## src/rtl/calc_op_sequencer.sv

```systemverilog
// Replays queued (func, operand) commands on the lab calculator's button/switch pins as
// setup/press/release sequences and hands the sampled LED value back to the host.
module calc_op_sequencer #(
    parameter int DEPTH          = 4,
    parameter int SETUP_CYCLES   = 2,
    parameter int PRESS_CYCLES   = 4,
    parameter int RELEASE_CYCLES = 4
) (
    input  logic                         i_clk,
    input  logic                         i_rst_n,
    input  logic                         i_cmd_valid,
    output logic                         o_cmd_ready,
    input  logic [2:0]                   i_cmd_func,
    input  logic [15:0]                  i_cmd_operand,
    input  logic                         i_clear,
    output logic [2:0]                   o_calc_func,
    output logic [15:0]                  o_calc_sw,
    output logic                         o_calc_op,
    output logic                         o_calc_rst,
    input  logic [15:0]                  i_calc_result,
    output logic                         o_res_valid,
    input  logic                         i_res_ready,
    output logic [15:0]                  o_res_data,
    output logic [2:0]                   o_res_func,
    output logic                         o_busy,
    output logic [$clog2(DEPTH+1)-1:0]   o_count
);

    localparam int PTR_W  = $clog2(DEPTH);
    localparam int CNT_W  = $clog2(DEPTH + 1);
    localparam int MAX_SP = (SETUP_CYCLES > PRESS_CYCLES) ? SETUP_CYCLES : PRESS_CYCLES;
    localparam int MAX_SR = (MAX_SP > RELEASE_CYCLES) ? MAX_SP : RELEASE_CYCLES;
    // CLEAR also runs off the phase timer and needs to reach 1
    localparam int MAX_CY = (MAX_SR > 2) ? MAX_SR : 2;
    localparam int TMR_W  = $clog2(MAX_CY);

    typedef enum logic [2:0] {
        S_IDLE,
        S_SETUP,
        S_PRESS,
        S_RELEASE,
        S_REPORT,
        S_CLEAR
    } state_t;

    state_t             r_state;
    logic [TMR_W-1:0]   r_cnt;
    logic               r_clear_pending;
    logic [2:0]         r_calc_func;
    logic [15:0]        r_calc_sw;
    logic               r_calc_op;
    logic               r_calc_rst;
    logic               r_res_valid;
    logic [15:0]        r_res_data;
    logic [2:0]         r_res_func;

    logic [18:0]        r_mem [DEPTH];
    logic [PTR_W-1:0]   r_wr_ptr;
    logic [PTR_W-1:0]   r_rd_ptr;
    logic [CNT_W-1:0]   r_count;

    logic               w_push;
    logic               w_pop;
    logic [18:0]        w_head;

    assign o_cmd_ready = (r_count < CNT_W'(DEPTH));
    assign w_push      = i_cmd_valid && o_cmd_ready;
    assign w_pop       = (r_state == S_IDLE) && !r_clear_pending && (r_count != '0);
    assign w_head      = r_mem[r_rd_ptr];

    always_ff @(posedge i_clk) begin
        if (w_push) begin
            r_mem[r_wr_ptr] <= {i_cmd_func, i_cmd_operand};
        end
    end

    always_ff @(posedge i_clk or negedge i_rst_n) begin
        if (!i_rst_n) begin
            r_wr_ptr <= '0;
            r_rd_ptr <= '0;
            r_count  <= '0;
        end else begin
            if (w_push) r_wr_ptr <= r_wr_ptr + 1'b1;
            if (w_pop)  r_rd_ptr <= r_rd_ptr + 1'b1;
            case ({w_push, w_pop})
                2'b10:   r_count <= r_count + 1'b1;
                2'b01:   r_count <= r_count - 1'b1;
                default: r_count <= r_count;
            endcase
        end
    end

    always_ff @(posedge i_clk or negedge i_rst_n) begin
        if (!i_rst_n) begin
            r_state         <= S_IDLE;
            r_cnt           <= '0;
            r_clear_pending <= 1'b0;
            r_calc_func     <= '0;
            r_calc_sw       <= '0;
            r_calc_op       <= 1'b0;
            r_calc_rst      <= 1'b0;
            r_res_valid     <= 1'b0;
            r_res_data      <= '0;
            r_res_func      <= '0;
        end else begin
            // A clear arriving on the last CLEAR cycle is absorbed by the one being serviced
            if (i_clear) r_clear_pending <= 1'b1;
            case (r_state)
                S_IDLE: begin
                    r_cnt <= '0;
                    if (r_clear_pending) begin
                        r_calc_rst <= 1'b1;
                        r_state    <= S_CLEAR;
                    end else if (w_pop) begin
                        r_calc_func <= w_head[18:16];
                        r_calc_sw   <= w_head[15:0];
                        r_state     <= S_SETUP;
                    end
                end
                S_SETUP: begin
                    if (r_cnt == TMR_W'(SETUP_CYCLES - 1)) begin
                        r_cnt     <= '0;
                        r_calc_op <= 1'b1;
                        r_state   <= S_PRESS;
                    end else begin
                        r_cnt <= r_cnt + 1'b1;
                    end
                end
                S_PRESS: begin
                    if (r_cnt == TMR_W'(PRESS_CYCLES - 1)) begin
                        r_cnt     <= '0;
                        r_calc_op <= 1'b0;
                        r_state   <= S_RELEASE;
                    end else begin
                        r_cnt <= r_cnt + 1'b1;
                    end
                end
                S_RELEASE: begin
                    if (r_cnt == TMR_W'(RELEASE_CYCLES - 1)) begin
                        r_cnt       <= '0;
                        r_res_data  <= i_calc_result;
                        r_res_func  <= r_calc_func;
                        r_res_valid <= 1'b1;
                        r_state     <= S_REPORT;
                    end else begin
                        r_cnt <= r_cnt + 1'b1;
                    end
                end
                S_REPORT: begin
                    if (i_res_ready) begin
                        r_res_valid <= 1'b0;
                        r_state     <= S_IDLE;
                    end
                end
                S_CLEAR: begin
                    if (r_cnt == TMR_W'(1)) begin
                        r_cnt           <= '0;
                        r_calc_rst      <= 1'b0;
                        r_clear_pending <= 1'b0;
                        r_state         <= S_IDLE;
                    end else begin
                        r_cnt <= r_cnt + 1'b1;
                    end
                end
                default: r_state <= S_IDLE;
            endcase
        end
    end

    assign o_calc_func = r_calc_func;
    assign o_calc_sw   = r_calc_sw;
    assign o_calc_op   = r_calc_op;
    assign o_calc_rst  = r_calc_rst;
    assign o_res_valid = r_res_valid;
    assign o_res_data  = r_res_data;
    assign o_res_func  = r_res_func;
    assign o_count     = r_count;
    assign o_busy      = (r_state != S_IDLE) || (r_count != '0) || r_clear_pending;

endmodule

```

## config.mk

```make
export PLATFORM = ihp-sg13g2
export DESIGN_NAME = calc_op_sequencer
export DESIGN_NICKNAME = d
export VERILOG_FILES = /design/src/rtl/calc_op_sequencer.sv
export SDC_FILE = /design/constraint.sdc
export NUM_CORES = 1
export LEC_CHECK = 0
export BUFFER_PORTS_ARGS = -buffer_cell sg13g2_buf_2
export CORE_MARGIN = 24
export CORE_UTILIZATION = 57
export CTS_CLUSTER_SIZE = 4
export DETAILED_ROUTE_END_ITERATION = 10
export GPL_TIMING_DRIVEN = 0
export PLACE_DENSITY = 0.93
export SYNTH_ARGS = -nofsm -noshare
export SYNTH_HDL_FRONTEND = slang
export SYNTH_SLANG_ARGS = --single-unit
```

## constraint.sdc

```tcl
create_clock -name i_clk -period 1.5 [get_ports i_clk]
set_clock_uncertainty 0.05 [all_clocks]
set_input_delay 0.075 -clock i_clk [delete_from_list [all_inputs] [get_ports i_clk]]
set_output_delay 0.075 -clock i_clk [all_outputs]
set_load 0.02 [all_outputs]
```

# == Word level (Yosys, flattened, before mapping) ==
# Memory sizes are Yosys's and may differ from the RTL's. A register that Yosys moved wholly into a read port is not among the register bits.
# Index checks and enable logic that the tools add are counted.
# op_classes
n_addsub,5
order_cmp,1
n_eq_ne,16
mux,26
bitwise_logic,1
reduce_logical,23
# op_table
cell,count
$mux W3,7
$pmux W3 S6,1
$ne A2 B2 Y1 const B,6
$reduce_and A3 Y1,4
$mux W1,11
$reduce_bool A3 Y1,3
$reduce_bool A2 Y1,4
$add A2 B1 Y2 const B,3
$eq A3 B2 Y1 const B,2
$eq A3 B3 Y1 const B,2
$pmux W1 S2,3
$pmux W2 S3,1
$pmux W3 S2,1
$reduce_and A6 Y1,1
$eq A2 B1 Y1 const B,2
$eq A2 B2 Y1 const B,2
$mux W2,2
$reduce_or A2 Y1,2
$add A3 B1 Y3 const B,1
$eq A3 B1 Y1 const B,1
$logic_and A1 B1 Y1,3
$logic_not A3 Y1,1
$lt A3 B3 Y1 const B,1
$ne A3 B3 Y1 const B,1
other kinds (5),7
# word_totals
ff_bits,35
ramBits,76
output_inout_bits,46
elab_cells,84
mem_count,1
# memory_table
memory,depth,width,read_ports,rd_ports_with_merged_regs,wr,line_no,rtl
r_mem,4,19,1,1,1,57,logic [18:0] r_mem [DEPTH];

# == Depth between registers and ports, before layout ==
# depth
word_depth,6
depth_mapped,7

# == Worst setup path before layout ==
# Ideal clock, no wire load.
# synth_path
path_type,register to register
from,"register r_count[2], in the netlist o_count[2]"
to,memory r_mem[0][10]
setup_time_ns,0.122
t_arrival_ns,0.939
t_required_ns,1.328
slack_ns,0.389
path_stages_with_launch,8
path_buffers,3
period_less_slack_ns,1.111
path_cell_list,dfrbpq_1 nor2b_2 buf_8 nor2b_2 nor2b_2 buf_8 buf_16 mux2_1
# synth_between
elab_chain_cells,4
# synth_lines
item,line_no,rtl
start: declaration,60,logic [CNT_W-1:0] r_count;
start signal: assignment,86,2'b10: r_count <= r_count + 1'b1;
start signal: assignment,87,2'b01: r_count <= r_count - 1'b1;
start signal: assignment,88,default: r_count <= r_count;
$lt A3 B3 Y1,66,assign o_cmd_ready = (r_count < CNT_W'(DEPTH));
$logic_and A1 B1 Y1,67,assign w_push = i_cmd_valid && o_cmd_ready;
$mux W1,72,if (w_push) begin
$mux W1 (not written as such),73,"r_mem[r_wr_ptr] <= {i_cmd_func, i_cmd_operand};"
end: declaration,57,
# No other way between the ends.

# == Final worst setup path ==
# layout_path
from,register r_state[2]
to,"register r_res_data[9], in the netlist o_res_data[9]"
# layout_between
elab_chain_cells,2
# layout_lines
item,line_no,rtl
start: declaration,46,state_t r_state;
start signal: assignment,95,r_state <= S_IDLE;
start signal: assignment,113,r_state <= S_CLEAR;
start signal: assignment,117,r_state <= S_SETUP;
$eq A3 B2 Y1,108,case (r_state)
$reduce_and A2 Y1 (no source line),n/a,
end signal: assignment,141,r_res_data <= i_calc_result;
end: declaration,54,logic [15:0] r_res_data;
# No other way between the ends.
# A chain may end at the register's enable or synchronous reset.

==> metrics.md <==
| Metric | Value |
|---|---|
| Final RePlAce weighted congestion | `0.5823` |
| Number of sinks handled by clock tree synthesis | `130` |
| R2r setup slk | `approximately 0.074 ns` |
| Root Buffer | `sg13g2_buf_4` |
| Setup repair after global routing missed its margin | `no` |
| Dominant combinational cell family by area after synthesis | `multiplexers` |
| H-Tree Depth | `5` |
| Total standard cell area after synthesis | `about 10000 um^2` |
| Compound-cell area share of the yosys netlist | `0.01667` |
| Aggregate global-route resource usage | `0.08768` |
| Startpoint class of the critical path | `register` |
| Final Critical Period | `roughly 1.4 ns` |
| Fraction of the core area covered by cells at the end of the flow | `0.7568` |
| Slew Limit Headroom | `0.8058` |
| Standby leakage power | `roughly 400 nW` |
| Count of antenna diodes in the layout | `0` |
| Maximum number of pins on one net before global-route repair | `17` |
| Simple-gate area share of the yosys netlist | `0.03926` |
| Final routed wire length divided by cell count | `32.86 um` |
| Number of slew-limit violations in the final report | `0` |
| Mean area per synthesized cell | `between 20 and 30 um^2` |
| Max VDD drop | `about 7200 uV` |
| CP Capture Type | `register` |
| Number of input and output port buffers inserted | `85` |
| Final Hold Vio Count | `0` |
| Final net count | `683` |
| Failing checks | `max-fanout violations` |
| Commonest cells after routing, fill and taps aside | `sg13g2_dfrbpq_1 (129), sg13g2_mux2_1 (105), sg13g2_buf_2 (94)` |
| Post-synth top flop | `sg13g2_dfrbpq_1` |
| Die height | `around 180 um` |
| Skew-Pair Late Insertion Delay | `0.43 ns` |
| Total Routed Length | `between 20000 and 25000 um` |
| Capture endpoint of the worst hold path | `r_clear_pending` |
| Filler cell count | `643` |
| Number of distinct library cells after synthesis | `31` |
| Die Outline Area | `between 30000 and 40000 um^2` |
| Clock input transition at the sequential cells of the worst setup and hold paths | `0.04 ns` |
| Most common cell after layout, fill and taps aside | `sg13g2_dfrbpq_1` |
| Max-fanout violation count | `1` |
| Sequential fraction of the synthesis area | `0.6098` |
| Xor-xnor portion of the synthesized cell area | `0.01112` |
| Kind of critical path | `reg -> reg` |
| Layout-stage area growth over the synthesis result | `29.78%` |
| Critical R2R Launch | `r_state[2]` |
| Number of nets with antenna violations after routing | `0` |
| Post-detailed-placement half-perimeter wirelength | `14100 um` |
| CORE AREA | `17910 um^2` |
| Maximum count of clock buffers along a single path | `3` |
| Area occupied by registers | `6370 um^2` |
| Yosys warnings | `1` |
| Worst flop-to-flop path endpoint | `o_res_data[9]` |
| Footprint of the multi-input gates | `3509 um^2` |
| Type of the most critical hold path | `in -> reg` |
| Initial Util | `0.5832` |
| Maximum Capacitance Violations | `0` |
| Final sum of negative setup slack | `0 ns` |
| Final worst-path cycle share | `0.9509` |
| Boundary Pins | `86` |
| Run status | `complete, but fails checks` |
| Total congestion overflow after global routing | `0` |
| Number of detailed-routing iterations run before antenna repair | `4` |
| 1st-iter DRT viols | `about 240` |
| Routed via count divided by cell count | `5.913` |
| Cts bufs inserted | `49` |
| Multiplexer share of the synthesized area | `0.2689` |
| Largest driver fanout on the critical path | `8` |
| Worst Max-Slew Pin Slew | `0.4868 ns` |
| Max Clock Freq | `701.1 MHz` |
| Synthesized flop and latch total | `130` |
| Hold-critical path depth | `4` |
| Tap cells | `0` |
| Number of global-route vias before repair | `between 4k and 5k` |
| Number of design rule violations left after detail routing | `0` |
| Power density of the placed cells | `841.4 nW/um^2` |
| Final Setup Violations | `0` |
| Die span in x | `183.4 um` |
| Origin of the worst min-delay path | `i_clear` |
| Logic depth of the worst register-to-register path | `8` |
| Initial antenna violation count | `0` |
| Gate count of the mapped netlist | `363` |
| CTS tree | `done` |
| Ratio of cells with drive above 1 in the final layout | `0.2846` |
| Via count | `roughly 3.8k` |
| Row count | `35` |
| Global-route wire length before repair | `32310 um` |
| Data arrival, critical path | `1.68 ns` |
| Required time at the worst-slack endpoint | `1.76 ns` |
flip-flops by register name (all words and copies together), names as in the netlist:
register / flops
o_calc_rst: 1
o_res_valid: 1
o_calc_sw: 16
o_res_data: 16
o_calc_func: 3
r_clear_pending: 1
r_cnt: 2
o_count: 3
r_rd_ptr: 2
o_calc_op: 1
o_res_func: 3
r_wr_ptr: 2
r_state: 3
r_mem: 76
stage by stage:
stage | cell area (um^2) | worst slack [ns] | cells | total power [mW] | hold slack (ns)
CTS | 13510 | 0.02914 | 641 | 11.36 | 0.1263
floorplan | 10990 | 0.3891 | 438 | 7.990 | 0.1220
finish | 13550 | 0.07371 | 643 | 11.40 | 0.1439
global route | 13550 | 0.01078 | 643 | 11.84 | 0.1356
detailed placement | 11960 | -0.3518 | 551 | 8.703 | 0.2027
global placement | 11760 | 0.3546 | 523 | 8.513 | 0.2008
worst max-delay path: stages, from the launching register on:
cell and delay (ns):
sg13g2_dfrbpq_1 0.18, sg13g2_buf_4 0.08, sg13g2_buf_1 0.14, sg13g2_nor2b_2 0.11
sg13g2_and4_1 0.22, sg13g2_buf_8 0.10, sg13g2_buf_16 0.07, sg13g2_buf_2 0.14
sg13g2_mux2_1 0.22
worst max-delay path by stage:
stage          cells after the start            end        from  slack, ns
2_1_floorplan                      7   r_mem[0][10]  o_count[2]       0.39
3_3_place_gp                       7   r_mem[0][13]  o_count[2]       0.35
3_5_place_dp                       9    r_mem[0][9]  o_count[2]      -0.35
4_1_cts                            9    r_mem[0][9]  o_count[2]       0.03
5_1_grt                            8  o_res_data[9]  r_state[2]       0.01
6_report                           8  o_res_data[9]  r_state[2]       0.07
synth_stat cells, drive strengths merged (4+ instances only):
cell / count / share of area
nor2: 7 / 0.0056
mux2: 114 / 0.20
nor2b: 7 / 0.0075
dfrbpq: 130 / 0.61
a21oi: 9 / 0.0078
buf: 26 / 0.052
nand2: 9 / 0.0063
nand2b: 4 / 0.0035
o21ai: 9 / 0.0078
xnor2: 5 / 0.0069
mux4: 19 / 0.069
report_power, final:
group | switching [mW] | internal (mW) | total (mW)
clock | 1.02 | 1.59 | 2.60
combinational | 1.04 | 1.50 | 2.53
sequential | 0.353 | 5.91 | 6.27
area by class of cell:
type / instances / area share
Sequential cell: 130 / 0.4700
Multi-Input combinational cell: 203 / 0.2589
Timing Repair Buffer: 154 / 0.1252
Clock buffer: 49 / 0.06319
Tie cell: 76 / 0.04070
Buffer: 26 / 0.04003
Inverter: 3 / 0.001205
Clock inverter: 2 / 0.0008032
kinds of logic (layout without fill, tap and decap cells):
group,count (synthesis),in the layout
buffers and inverters,29,234
AO/OA/AOI/OAI,19,19
multiplexers,133,133
flip-flops,130,130
other,1,76
AND/OR/NAND/NOR,43,43
XOR/XNOR,8,8
per-layer routing:
layer   GRT usage  wire, um  up-vias
Metal3     0.1288      8768       55
Metal2     0.2291     11960     1830
Metal5          0         0        -
Metal4   0.004949       399        0
Metal1          -         -     1917
repair_timing:
item / 4_1_cts / 5_1_grt
endpoints found under the hold margin: 99 / 0
gates resized for setup: 16 / 4
hold buffers: 39 / 0
endpoints found under the setup margin: 50 / 22
setup buffers: 0 / 2
Power figures use the tool's default switching activity.
